`src/rtl/isbus_pkg.sv`:
```
`default_nettype none
// ============================================================================
// Module   : isbus_pkg
// Brief    : Shared timing constants, FSM states and word-select field type.
// Revision : 1.0
// ============================================================================
package isbus_pkg;

    localparam int c_word_times = 56;
    localparam int c_sync_start = 45;
    localparam int c_digit_w    = 4;
    localparam int c_inst_w     = 10;

    typedef enum logic [1:0] {
        ST_IDLE  = 2'd0,
        ST_RUN   = 2'd1,
        ST_DRAIN = 2'd2
    } state_e;

    typedef struct packed {
        logic                 en;
        logic [c_digit_w-1:0] first;
        logic [c_digit_w-1:0] last;
    } ws_field_t;

    localparam ws_field_t c_ws_off = '{en: 1'b0, first: '0, last: '0};

endpackage
`default_nettype wire

```
`src/rtl/isbus_ws_gen.sv`:
```
`default_nettype none
// ============================================================================
// Module   : isbus_ws_gen
// Brief    : Word-select decode; high while the bit-time lies in the digit span.
// Revision : 1.0
// ============================================================================
module isbus_ws_gen
    import isbus_pkg::*;
(
    input  logic [5:0]           i_cnt,
    input  logic                 i_en,
    input  logic [c_digit_w-1:0] i_first,
    input  logic [c_digit_w-1:0] i_last,
    output logic                 o_ws
);

    logic [5:0] w_lo;
    logic [5:0] w_hi;

    // A reversed field (first > last) yields an empty range on its own.
    assign w_lo = {i_first, 2'b00};
    assign w_hi = {i_last, 2'b11};
    assign o_ws = i_en && (i_cnt >= w_lo) && (i_cnt <= w_hi);

endmodule
`default_nettype wire

```
`src/rtl/isbus_tx.sv`:
```
`default_nettype none
// ============================================================================
// Module   : isbus_tx
// Brief    : Instruction serial-bus transmitter: word-cycle timing, serial
//            instruction window, word-select generation and fetch address.
// Revision : 1.0
// ============================================================================
module isbus_tx
    import isbus_pkg::*;
#(
    parameter int WORD_TIMES = c_word_times,
    parameter int SYNC_START = c_sync_start
) (
    input  logic                 cph2,
    input  logic                 rstb,
    input  logic                 run,
    input  logic [c_inst_w-1:0]  inst_data,
    input  logic                 inst_valid,
    input  logic [c_digit_w-1:0] ws_first,
    input  logic [c_digit_w-1:0] ws_last,
    output logic                 inst_ready,
    output logic [7:0]           adr,
    input  logic                 adr_load,
    input  logic [7:0]           adr_in,
    output logic                 is,
    output logic                 sync,
    output logic                 ws,
    output logic [5:0]           sys_cnt,
    output logic                 underrun
);

    localparam logic [5:0] c_cnt_last = 6'(WORD_TIMES - 1);
    localparam logic [5:0] c_sample   = 6'(SYNC_START - 1);
    localparam logic [5:0] c_sync_lo  = 6'(SYNC_START);
    localparam logic [5:0] c_sync_hi  = 6'(SYNC_START + c_inst_w - 1);

    state_e              r_state;
    state_e              w_state_nxt;
    logic [5:0]          r_cnt;
    logic [7:0]          r_adr;
    logic [c_inst_w-1:0] r_word;
    ws_field_t           r_ws_pend;
    ws_field_t           r_ws_act;
    logic                r_underrun;

    logic                w_active;
    logic                w_cnt_last;
    logic                w_sample;
    logic                w_in_win;
    logic [5:0]          w_bit_idx;
    logic [c_inst_w-1:0] w_word_sh;
    logic                w_ws_raw;

    assign w_active   = (r_state != ST_IDLE);
    assign w_cnt_last = (r_cnt == c_cnt_last);
    assign w_sample   = (r_state == ST_RUN) && (r_cnt == c_sample);
    assign w_in_win   = (r_cnt >= c_sync_lo) && (r_cnt <= c_sync_hi);
    assign w_bit_idx  = r_cnt - c_sync_lo;
    assign w_word_sh  = r_word >> w_bit_idx;

    always_ff @(posedge cph2 or negedge rstb) begin
        if (!rstb) begin
            r_state <= ST_IDLE;
        end else begin
            r_state <= w_state_nxt;
        end
    end

    always_comb begin
        w_state_nxt = r_state;
        case (r_state)
            ST_IDLE: begin
                if (run) w_state_nxt = ST_RUN;
            end
            ST_RUN: begin
                if (!run) w_state_nxt = ST_DRAIN;
            end
            ST_DRAIN: begin
                // Re-asserting run resumes without disturbing the bit-time count.
                if (run)             w_state_nxt = ST_RUN;
                else if (w_cnt_last) w_state_nxt = ST_IDLE;
            end
            default: w_state_nxt = ST_IDLE;
        endcase
    end

    always_comb begin
        inst_ready = w_sample && inst_valid;
        sync       = 1'b0;
        is         = 1'b0;
        ws         = 1'b0;
        if (w_active) begin
            sync = w_in_win;
            is   = w_in_win && w_word_sh[0];
            ws   = w_ws_raw;
        end
    end

    always_ff @(posedge cph2 or negedge rstb) begin
        if (!rstb) begin
            r_cnt      <= '0;
            r_adr      <= '0;
            r_word     <= '0;
            r_ws_pend  <= c_ws_off;
            r_ws_act   <= c_ws_off;
            r_underrun <= 1'b0;
        end else begin
            if (!w_active || w_cnt_last) begin
                r_cnt <= '0;
            end else begin
                r_cnt <= r_cnt + 6'd1;
            end

            // A missed slot sends a NOP and leaves the next word-select disabled.
            if (w_sample) begin
                if (inst_valid) begin
                    r_word    <= inst_data;
                    r_ws_pend <= '{en: 1'b1, first: ws_first, last: ws_last};
                end else begin
                    r_word     <= '0;
                    r_ws_pend  <= c_ws_off;
                    r_underrun <= 1'b1;
                end
            end

            if (w_active && w_cnt_last) begin
                r_ws_act <= r_ws_pend;
            end

            if ((r_state == ST_RUN) && w_cnt_last) begin
                r_adr <= adr_load ? adr_in : r_adr + 8'd1;
            end
        end
    end

    isbus_ws_gen u_ws_gen (
        .i_cnt   (r_cnt),
        .i_en    (r_ws_act.en),
        .i_first (r_ws_act.first),
        .i_last  (r_ws_act.last),
        .o_ws    (w_ws_raw)
    );

    assign sys_cnt  = r_cnt;
    assign adr      = r_adr;
    assign underrun = r_underrun;

endmodule
`default_nettype wire

```
`config.mk`:
```
export PLATFORM = asap7
export DESIGN_NAME = isbus_tx
export DESIGN_NICKNAME = d
export VERILOG_FILES = /design/src/rtl/isbus_pkg.sv /design/src/rtl/isbus_ws_gen.sv /design/src/rtl/isbus_tx.sv
export SDC_FILE = /design/constraint.sdc
export NUM_CORES = 1
export LEC_CHECK = 0
export ABC_AREA = 1
export BUFFER_PORTS_ARGS = -buffer_cell BUFx2_ASAP7_75t_R
export CAP_MARGIN = 20
export CORE_AREA = 0.5 0.5 8.4 8.6
export CORNER = WC
export CTS_CLUSTER_DIAMETER = 20
export DETAILED_ROUTE_END_ITERATION = 6
export DIE_AREA = 0 0 8.9 9.1
export PLACE_DENSITY = 0.88
export SYNTH_ARGS = -nofsm -noshare
export SYNTH_HDL_FRONTEND = slang
export SYNTH_SLANG_ARGS = --single-unit
```
`constraint.sdc`:
```
# times in ps, capacitances in fF
create_clock -name cph2 -period 598 [get_ports cph2]
set_input_delay 29.9 -clock cph2 [delete_from_list [all_inputs] [get_ports cph2]]
set_output_delay 29.9 -clock cph2 [all_outputs]
set_load 0.5 [all_outputs]
```
==> results of run 1 <==
power by group:
group | total, mW | internal [mW] | switching, mW
clock network | 0.0405 | 0.0190 | 0.0215
logic | 0.0292 | 0.0132 | 0.0157
registers | 0.0470 | 0.0436 | 0.00329
kinds of logic (layout without fill, tap and decap cells):
logic type,count (synthesis),count (layout)
other,1,45
AO/OA/AOI/OAI,75,75
flip-flops,45,45
buffers and inverters,59,159
XOR/XNOR,3,3
AND/OR/NAND/NOR,71,71
path summary, 6_finish.rpt:
kind | from | end | slack (ps) | cells after the start
min reg2reg | r_ws_pend[3]$_DFFE_PN0P_ | r_ws_act[3]$_DFFE_PN0P_ | 91 | 2
max | sys_cnt[3]$_DFF_PN0_ | inst_ready | 82 | 4
min in group asynchronous | rstb | sys_cnt[3]$_DFF_PN0_ | 8 | 3
max reg2reg | sys_cnt[4]$_DFF_PN0_ | adr[6]$_DFFE_PN0P_ | 158 | 8
max in group asynchronous | rstb | r_ws_pend[5]$_DFFE_PN0P_ | 523 | 3
min | adr_in[6] | adr[6]$_DFFE_PN0P_ | 4 | 4
state kept, by name, summed over array words and instances, names as in the netlist:
name,count
sys_cnt,6
underrun,1
r_ws_act,9
r_ws_pend,9
r_word,10
r_state,2
adr,8
synth_stat cells (all sizes together):
library cell	number
AOI22	5
DFFASRHQN	45
AND3	6
NAND3	3
NAND2	20
OAI21	11
OR3	5
OA21	5
TIEHI	1
NOR3	3
AOI21	9
INV	47
XOR2	3
OA211	1
AND2	7
NOR2	27
BUF	12
AO22	19
OAI22	3
AO21	22
repair_timing:
item,4_1_cts,5_1_grt
hold endpoints to repair,55,1
setup buffers,0,0
resized for setup,0,0
hold buffers,53,1
endpoints found under the setup margin,0,0
cell type report:
class                   count  share of cell area (%)
multi-input cells         149                    33.7
repair buffers            104                    16.1
tie cells                  45                    4.18
inverters                  47                    4.49
well taps                  58                    3.59
clock buffers               8                    1.79
flip-flops and latches     45                    36.2
critical path, delay by kind of cell, from the launching register on:
kind                   cells  cell delay, ps
AND/OR/NAND/NOR            3             194
flip-flops                 1             146
buffers and inverters      1              59
metal layers:
layer  routed length (um)  part of all wire, %  track usage [%]
M2                    231                   33             25.0
M3                    361                   52             25.0
M4                     79                   11             2.88
M5                     27                  3.9             3.81
M6                      0                    0                0
M7                      0                    0                0
==> summary.txt, run 1 <==
Logic synthesis
  – XOR/XNOR Fraction of Synth Area: about 1.3%
  – Adder-cell share of the synthesized area: 0%
  – Mapped cell area: roughly 36 um2
  – Area leader, netlist: DFFASRHQNx1
  – Largest family of logic cells by synthesized area: compound AO/OA/AOI/OAI gates
  – Simple-gate share of the synthesized area: about a fifth
  – Yosys synthesis warning count: 1
  – Area share of the largest cell type after synthesis: between 40% and 50%
  – Synthesis-stage register bit count: 45
  – Mean Syn Cell Area: 0.144 um2
  – Synth cell types: 29
  – Compound-Gate Fraction of Synth Area: 23.5%
  – Most area-consuming cells after synthesis: DFFASRHQNx1 (47%), AO22x1 (6.8%), NOR2x1 (6.2%), INVx1 (5.2%), AO21x1 (5.0%)
  – Post-synthesis sequential area ratio: about 47%
  – Gate Count Post-Synth: ~250

Worst setup path
  – Startpoint Class: register
  – Most used cell, CP: AND3x1
  – Worst Path Arrival: 486 ps
  – CP Cell Sequence: NOR2x1, AND3x1, AND3x1, BUFx2
  – Largest stage delay, worst path: about 150 ps
  – CP endpoint kind: output pin
  – Worst setup path category: register to output pin
  – Crit-path max FO: 20
  – CP max-delay cell: DFFASRHQNx1
  – Worst EP required: about 570 ps

Clock network
  – CTS max path bufs: 2
  – Clk sinks: 45
  – Num CTS Buffers: 5
  – Root Driver: BUFx2
  – Clk Latency, worst-skew pair: 83 ps
  – Worst-path clk slew: ~62 ps
  – CTS tree: built
  – H-tree levels: 2

Timing
  – Setup TNS: 0 ps
  – Fin Hold WS: 3.86 ps
  – Final Hold Vio Count: 0
  – Fin. max-slew vios: 0
  – Fin crit share: 86.3%
  – Worst-Margin Slew: around 190 ps
  – Setup slack after layout: between 80 and 90 ps
  – Tmin final: approximately 520 ps
  – Setup Skew: ~9 ps
  – Max Clock Freq: 1940 MHz
  – Setup violations, final: 0
  – Slew headroom: 40.6%
  – RSZ-0062 raised after global routing: false

Layout
  – Final non-filler cell total: 456
  – Final core utilization: about three quarters
  – Area grow syn2layout: 29.3%
  – Commonest non-fill, non-tap cell in the layout: BUFx2
  – Finished Cell Area: about 47 um2
  – Commonest cells after routing, fill and taps aside: BUFx2 (110), DFFASRHQNx1 (45), TIEHIx1 (45)
  – # fillers: 301
  – Nets: about 430
  – Share of cells above drive strength 1: about a third
  – Multi-input logic area: 15.9 um2
  – Register area: approximately 17 um2
  – Antenna Cells: 0

Global routing
  – Largest net degree at the start of global routing: 28
  – Global-route wire length before repair: roughly 1200 um
  – Overflow after GRT: 0
  – Vias in the first global route: 2716
  – Total Routing Usage GR: approximately 12%

Power and ir drop
  – Total power: ~120 uW
  – Leak: around 470 nW
  – Worst vdd ir: between 900 and 1000 uV
  – Power per cell area: 2480 nW/um2

Drt
  – Final WL: around 700 um
  – Initial DRT Pass Iterations: 3
  – Routed WL per cell: around 1.5 um
  – DR vias: around 2800
  – Antenna Nets Post-Route: 0
  – Starting DRT DRC Count: 24
  – Post-detailed-route via-to-cell ratio: between 6 and 7
  – Residual DRC count: 0

Placed design
  – Port Buf Inserts: between 40 and 50
  – DP HPWL: ~500 um
  – GP Congestion: 0.544
  – Worst slack, placed: ~170 ps
  – Placed Instances: 394
  – Placed inst area: roughly 42 um2

Worst hold path
  – Hold Path Class: input port to register

Floorplan
  – Core area: 61.3 um2
  – Num rows: 29
  – Die Ht: just over 9 um
  – Die extent in x: 8.90 um
  – Initial Util: 59.5%
  – I/O pin count: 50
  – Die area: about 81 um2

Status
  – Status: finished, final reports clean

Run
  – Number of max-cap violations: 0
(Power assumes the default switching activity.)
==> inputs of run 2 (changes only) <==
--- a/config.mk
+++ b/config.mk
@@ -13,7 +13,7 @@
 export CTS_CLUSTER_DIAMETER = 20
 export DETAILED_ROUTE_END_ITERATION = 6
 export DIE_AREA = 0 0 8.9 9.1
-export PLACE_DENSITY = 0.88
+export PLACE_DENSITY = 0.85
 export SYNTH_ARGS = -nofsm -noshare
 export SYNTH_HDL_FRONTEND = slang
 export SYNTH_SLANG_ARGS = --single-unit
==> run 2 against run 1 <==
  * Via count shrank 1.7%
  * Core utilization shrank 0.12 points
  * Die area is the same
  * Worst hold slack lost 0.88 ps
  * Non-clock buffer count grew 2
  * First-iteration DRC count grew 140%
  * Global-route usage shrank 0.48 points
  * Critical path depth is the same
  * Combinational power is essentially flat
  * Sequential power is essentially flat
  * Critical path type unchanged
  * Largest cell class unchanged
==> summary.txt, run 2 (synthesis results as in run 1) <==
Worst setup path
  – Startpoint Class: register
  – CP endpoint kind: output pin
  – Worst EP required: ~570 ps
  – Crit-path max FO: 20
  – Worst setup path category: register to output pin
  – Most used cell, CP: AND3x1
  – CP Cell Sequence: NOR2x1, AND3x1, AND3x1, BUFx2
  – Worst Path Arrival: approximately 500 ps
  – Largest stage delay, worst path: roughly 150 ps
  – CP max-delay cell: DFFASRHQNx1

Clock network
  – Root Driver: BUFx2
  – CTS max path bufs: 2
  – Postcts setup bufs: 0
  – Num CTS Buffers: 5
  – Clk sinks: 45
  – Gates resized, CTS repair: 0
  – Cts hold-fix bufs: 56
  – H-tree levels: 2
  – Clk Latency, worst-skew pair: 86 ps
  – Worst-path clk slew: 67 ps
  – CTS tree: built

Worst hold path
  – Hold Path Class: input port to register

Global routing
  – Vias in the first global route: between 2000 and 3000
  – Overflow after GRT: 0
  – Global-route wire length before repair: between 1000 and 1500 um
  – Total Routing Usage GR: 11.1%
  – Largest net degree at the start of global routing: 27

Timing
  – Setup slack after layout: slightly below 80 ps
  – RSZ-0062 raised after global routing: false
  – Final Hold Vio Count: 0
  – Setup Skew: slightly above 9 ps
  – Fin crit share: ~87%
  – Slew headroom: a little over two fifths
  – Worst-Margin Slew: approximately 180 ps
  – Max Clock Freq: 1930 MHz
  – Fin Hold WS: slightly below 3 ps
  – Setup TNS: 0 ps
  – Tmin final: about 520 ps
  – Fin. max-slew vios: 0
  – Setup violations, final: 0

Layout
  – Nets: between 400 and 500
  – Finished Cell Area: roughly 47 um2
  – Final non-filler cell total: roughly 460
  – Max reg flops: 10
  – Antenna Cells: 0
  – Commonest non-fill, non-tap cell in the layout: BUFx2
  – Area grow syn2layout: 29.1%
  – Top flop regs: r_word x10, r_ws_act x9, r_ws_pend x9
  – Share of cells above drive strength 1: 34.5%
  – Register area: 17.1 um2
  – Multi-input logic area: between 15 and 20 um2
  – Largest Register: r_word
  – # fillers: 331
  – Commonest cells after routing, fill and taps aside: BUFx2 (111), DFFASRHQNx1 (45), TIEHIx1 (45)

Placed design
  – Placed inst area: ~42 um2
  – DP HPWL: approximately 490 um
  – GP Congestion: ~0.53
  – Worst slack, placed: around 170 ps
  – Placed Instances: approximately 390
  – Port Buf Inserts: 49

Floorplan
  – I/O pin count: 50
  – Num rows: 29
  – Die area: 81.0 um2
  – Die Ht: 9.10 um
  – Die extent in x: slightly below 9 um
  – Core area: 61.3 um2
  – Initial Util: 59.5%

Run
  – Number of max-cap violations: 0

Drt
  – Initial DRT Pass Iterations: 3
  – M4 WL: roughly 79 um
  – M3 Wirelength: 349 um
  – DR vias: about 2700
  – WL M2: 222 um
  – Routed WL per cell: roughly 1.5 um
  – Antenna Nets Post-Route: 0
  – Post-detailed-route via-to-cell ratio: 5.97
  – Starting DRT DRC Count: 58
  – Final WL: 670 um
  – Residual DRC count: 0

Status
  – Status: finished, final reports clean

Power and ir drop
  – Worst vdd ir: around 1100 uV
  – Power per cell area: between 2000 and 2500 nW/um2
  – Leak: roughly 470 nW
## run 2: cell types whose count changed in the layout (fill, tap and decap cells not counted)
cell    delta
BUFx10     -2
BUFx2      +1
INVx3      +2
INVx6      +1
## run 2: layer usage
layer / vias up / share of wire [%] / track usage (%)
M1: 1066 / - / -
M2: 1432 / 33 / 24.6
M3: 198 / 52 / 23.8
M4: 36 / 12 / 2.94
M5: 0 / 2.8 / 2.87
M6: 0 / 0 / 0
M7: - / 0 / 0
## run 2: path summary, 6_finish.rpt
path / endpoint / startpoint / slack, ps / depth (start not counted)
min in group asynchronous: adr[7]$_DFFE_PN0P_ / rstb / 19 / 4
worst min-delay path: adr[6]$_DFFE_PN0P_ / adr_load / 3 / 3
worst max register to register: adr[7]$_DFFE_PN0P_ / sys_cnt[2]$_DFF_PN0_ / 155 / 7
max in group asynchronous: sys_cnt[3]$_DFF_PN0_ / rstb / 512 / 4
worst min register to register: r_ws_act[0]$_DFFE_PN0P_ / r_ws_pend[0]$_DFFE_PN0P_ / 90 / 2
worst max-delay path: inst_ready / sys_cnt[3]$_DFF_PN0_ / 79 / 4
## run 2: where the power goes
part	internal (mW)	total, mW	switching (mW)
logic	0.0132	0.0291	0.0154
registers	0.0436	0.0470	0.00329
clock network	0.00906	0.0328	0.0237
## run 2: area by class of cell
class | instances | share of cell area (%)
Tap cell | 58 | 3.59
Clock inverter | 3 | 0.558
Timing Repair Buffer | 106 | 16.4
Multi-Input combinational cell | 149 | 33.7
Tie cell | 45 | 4.18
Sequential cell | 45 | 36.2
Clock buffer | 5 | 0.774
Inverter | 47 | 4.49
## run 2: per-stage QoR
stage / power (mW) / utilization (%)
after detailed placement: 0.0726 / 69.1
after global placement: 0.0725 / 69.1
after CTS: 0.109 / 76.8
after global routing: 0.113 / 76.8
after floorplan: 0.0666 / -
final: 0.109 / 76.8
## run 2: critical path, delay by kind of cell, from the launching register on
| family | cells | cell delay [ps] |
|---|---|---|
| DFF | 1 | 146 |
| buffers and inverters | 1 | 59 |
| and+or+nand+nor | 3 | 199 |
==> inputs of run 3 (changes only) <==
--- a/config.mk
+++ b/config.mk
@@ -8,12 +8,12 @@
 export ABC_AREA = 1
 export BUFFER_PORTS_ARGS = -buffer_cell BUFx2_ASAP7_75t_R
 export CAP_MARGIN = 20
-export CORE_AREA = 0.5 0.5 8.4 8.6
+export CORE_AREA = 0.5 0.5 11.7 6.4
 export CORNER = WC
 export CTS_CLUSTER_DIAMETER = 20
 export DETAILED_ROUTE_END_ITERATION = 6
-export DIE_AREA = 0 0 8.9 9.1
-export PLACE_DENSITY = 0.85
+export DIE_AREA = 0 0 12.2 6.9
+export PLACE_DENSITY = 0.83
 export SYNTH_ARGS = -nofsm -noshare
 export SYNTH_HDL_FRONTEND = slang
 export SYNTH_SLANG_ARGS = --single-unit
==> run 3 against run 2 <==
  * Wire length is 9.4% higher
  * Non-clock buffer count is 3 lower
  * Design area is 1.1% lower
  * Maximum frequency hardly changed
  * Clock skew is 3.8 ps lower
  * Core utilization is 3.0 points lower
  * Register-to-register slack better by 6 ps
  * Sequential power hardly changed
  * Flip-flop and latch count stayed put
  * Largest cell class unchanged
  * Count of clock-buffer cells in the layout is 1 higher
==> summary.txt, run 3 (synthesis results as in run 1) <==
Status
  – Status: finished, final reports clean

Layout
  – Area grow syn2layout: 27.6%
  – Nets: between 400 and 500
  – Top flop regs: r_word x10, r_ws_act x9, r_ws_pend x9
  – Commonest cells after routing, fill and taps aside: BUFx2 (103), DFFASRHQNx1 (45), TIEHIx1 (45)
  – Max reg flops: 10
  – Final core utilization: roughly three quarters
  – Commonest non-fill, non-tap cell in the layout: BUFx2
  – Final non-filler cell total: 438
  – Largest Register: r_word
  – Share of cells above drive strength 1: about a third
  – Antenna Cells: 0

Placed design
  – Port Buf Inserts: slightly below 50
  – Placed Instances: about 380
  – GP Congestion: about 0.54
  – DP HPWL: roughly 540 um

Timing
  – Slew headroom: 38.9%
  – Final Hold Vio Count: 0
  – Setup violations, final: 0
  – Max Clock Freq: between 1500 and 2000 MHz
  – Setup Skew: between 5 and 6 ps
  – Worst-Margin Slew: between 150 and 200 ps
  – Fin crit share: between 80 and 90%
  – Tmin final: just over 500 ps
  – RSZ-0062 raised after global routing: false
  – Fin. max-slew vios: 0
  – Setup TNS: 0 ps

Worst setup path
  – Most used cell, CP: AND3x1
  – Worst Path Arrival: about 500 ps
  – CP max-delay cell: DFFASRHQNx1
  – Worst EP required: between 500 and 600 ps
  – CP endpoint kind: output pin
  – CP Cell Sequence: NOR2x1, AND3x1, AND3x1, BUFx2
  – Worst reg-to-reg path cell count: 8
  – Largest stage delay, worst path: 139 ps
  – Worst setup path category: register to output pin
  – Crit-path max FO: 20
  – Startpoint Class: register

Worst hold path
  – Worst hold stages: 4
  – Hold Path Class: input port to register

Drt
  – Initial DRT Pass Iterations: 3
  – Post-detailed-route via-to-cell ratio: between 6 and 7
  – DR vias: 2808
  – Starting DRT DRC Count: 57
  – Residual DRC count: 0
  – Antenna Nets Post-Route: 0
  – Final WL: between 700 and 800 um
  – Routed WL per cell: 1.67 um

Floorplan
  – Die Ht: approximately 6.9 um
  – Core area: roughly 63 um2
  – Die extent in x: ~12 um
  – Die area: between 80 and 90 um2
  – I/O pin count: 50
  – Num rows: 21
  – Initial Util: between 50% and 60%

Power and ir drop
  – NetSw: approximately 41 uW
  – Power per cell area: ~2500 nW/um2
  – Combinational share of power: about a quarter
  – Total power: about 120 uW
  – Sw frac: 35.8%
  – Seq pwr share: between 40% and 50%
  – Leak: around 470 nW
  – Clk pwr share: between 30% and 40%
  – Worst vdd ir: around 1800 uV
  – Int Pwr: 73.9 uW

Global routing
  – Vias in the first global route: between 2000 and 3000
  – Overflow after GRT: 0
  – Global-route wire length before repair: 1210 um
  – Largest net degree at the start of global routing: 26
  – Total Routing Usage GR: 11.3%

Clock network
  – Root Driver: BUFx4
  – Postcts setup bufs: 0
  – Cts hold-fix bufs: 48
  – Clk Latency, worst-skew pair: about 83 ps
  – H-tree levels: 2
  – CTS tree: built
  – Clk sinks: 45
  – CTS max path bufs: 2
  – Gates resized, CTS repair: 0
  – Worst-path clk slew: around 38 ps
  – Num CTS Buffers: 5

Run
  – Number of max-cap violations: 0
-- run 3: cell types whose count changed in the layout (fill, tap and decap cells not counted) --
| cell | change |
|---|---|
| BUFx2 | -8 |
| BUFx8 | +1 |
| INVx3 | -2 |
| INVx6 | -1 |
| INVx4 | +1 |
| BUFx4 | +5 |
-- run 3: critical path, delay by kind of cell (launching register included) --
| kind | cells | cell delay [ps] |
|---|---|---|
| buf+inv | 1 | 61 |
| flops | 1 | 139 |
| simple gates | 3 | 202 |
-- run 3: power groups by stage --
stage               clock network [mW]  logic [mW]  registers (mW)
floorplan                            0      0.0197          0.0469
global placement                     0      0.0243          0.0483
detailed placement                   0      0.0248          0.0485
CTS                             0.0393      0.0289          0.0472
global route                    0.0416      0.0310          0.0473
finish                          0.0390      0.0296          0.0471
-- run 3: metal layers --
layer | vias to the layer above | track usage (%) | wire, um
M5 | 0 | 2.65 | 24
M6 | 0 | 0 | 0
M4 | 41 | 3.18 | 80
M7 | - | 0 | 0
M1 | 1059 | - | -
M2 | 1513 | 28.3 | 290
M3 | 195 | 21.6 | 338
-- run 3: final timing paths --
kind,end,slack [ps],startpoint
min in group asynchronous,r_ws_act[1]$_DFFE_PN0P_,8,rstb
hold reg to reg,underrun$_DFFE_PN0P_,80,underrun$_DFFE_PN0P_
hold / removal,underrun$_DFFE_PN0P_,7,inst_valid
setup / recovery,inst_ready,79,sys_cnt[3]$_DFF_PN0_
setup reg to reg,adr[6]$_DFFE_PN0P_,161,sys_cnt[4]$_DFF_PN0_
max in group asynchronous,adr[0]$_DFFE_PN0P_,532,rstb
-- run 3: per-stage QoR --
stage	setup WS (ps)	hold slack [ps]	instance area [um2]
final	78.8	7.17	46.5
after global routing	57.5	5.63	46.5
after CTS	80.5	0.177	46.2
after detailed placement	169	55.3	41.9
after global placement	175	56.1	41.9
after floorplan	226	1.65	38.4
-- run 3: layout make-up --
type	instances	area, um2
Timing Repair Buffer	103	7.51
Tie cell	45	1.97
Multi-Input combinational cell	149	15.9
Tap cell	42	1.22
Clock buffer	6	0.685
Sequential cell	45	17.1
Clock inverter	1	0.0875
Inverter	47	2.11
Fill cell	319	16.5
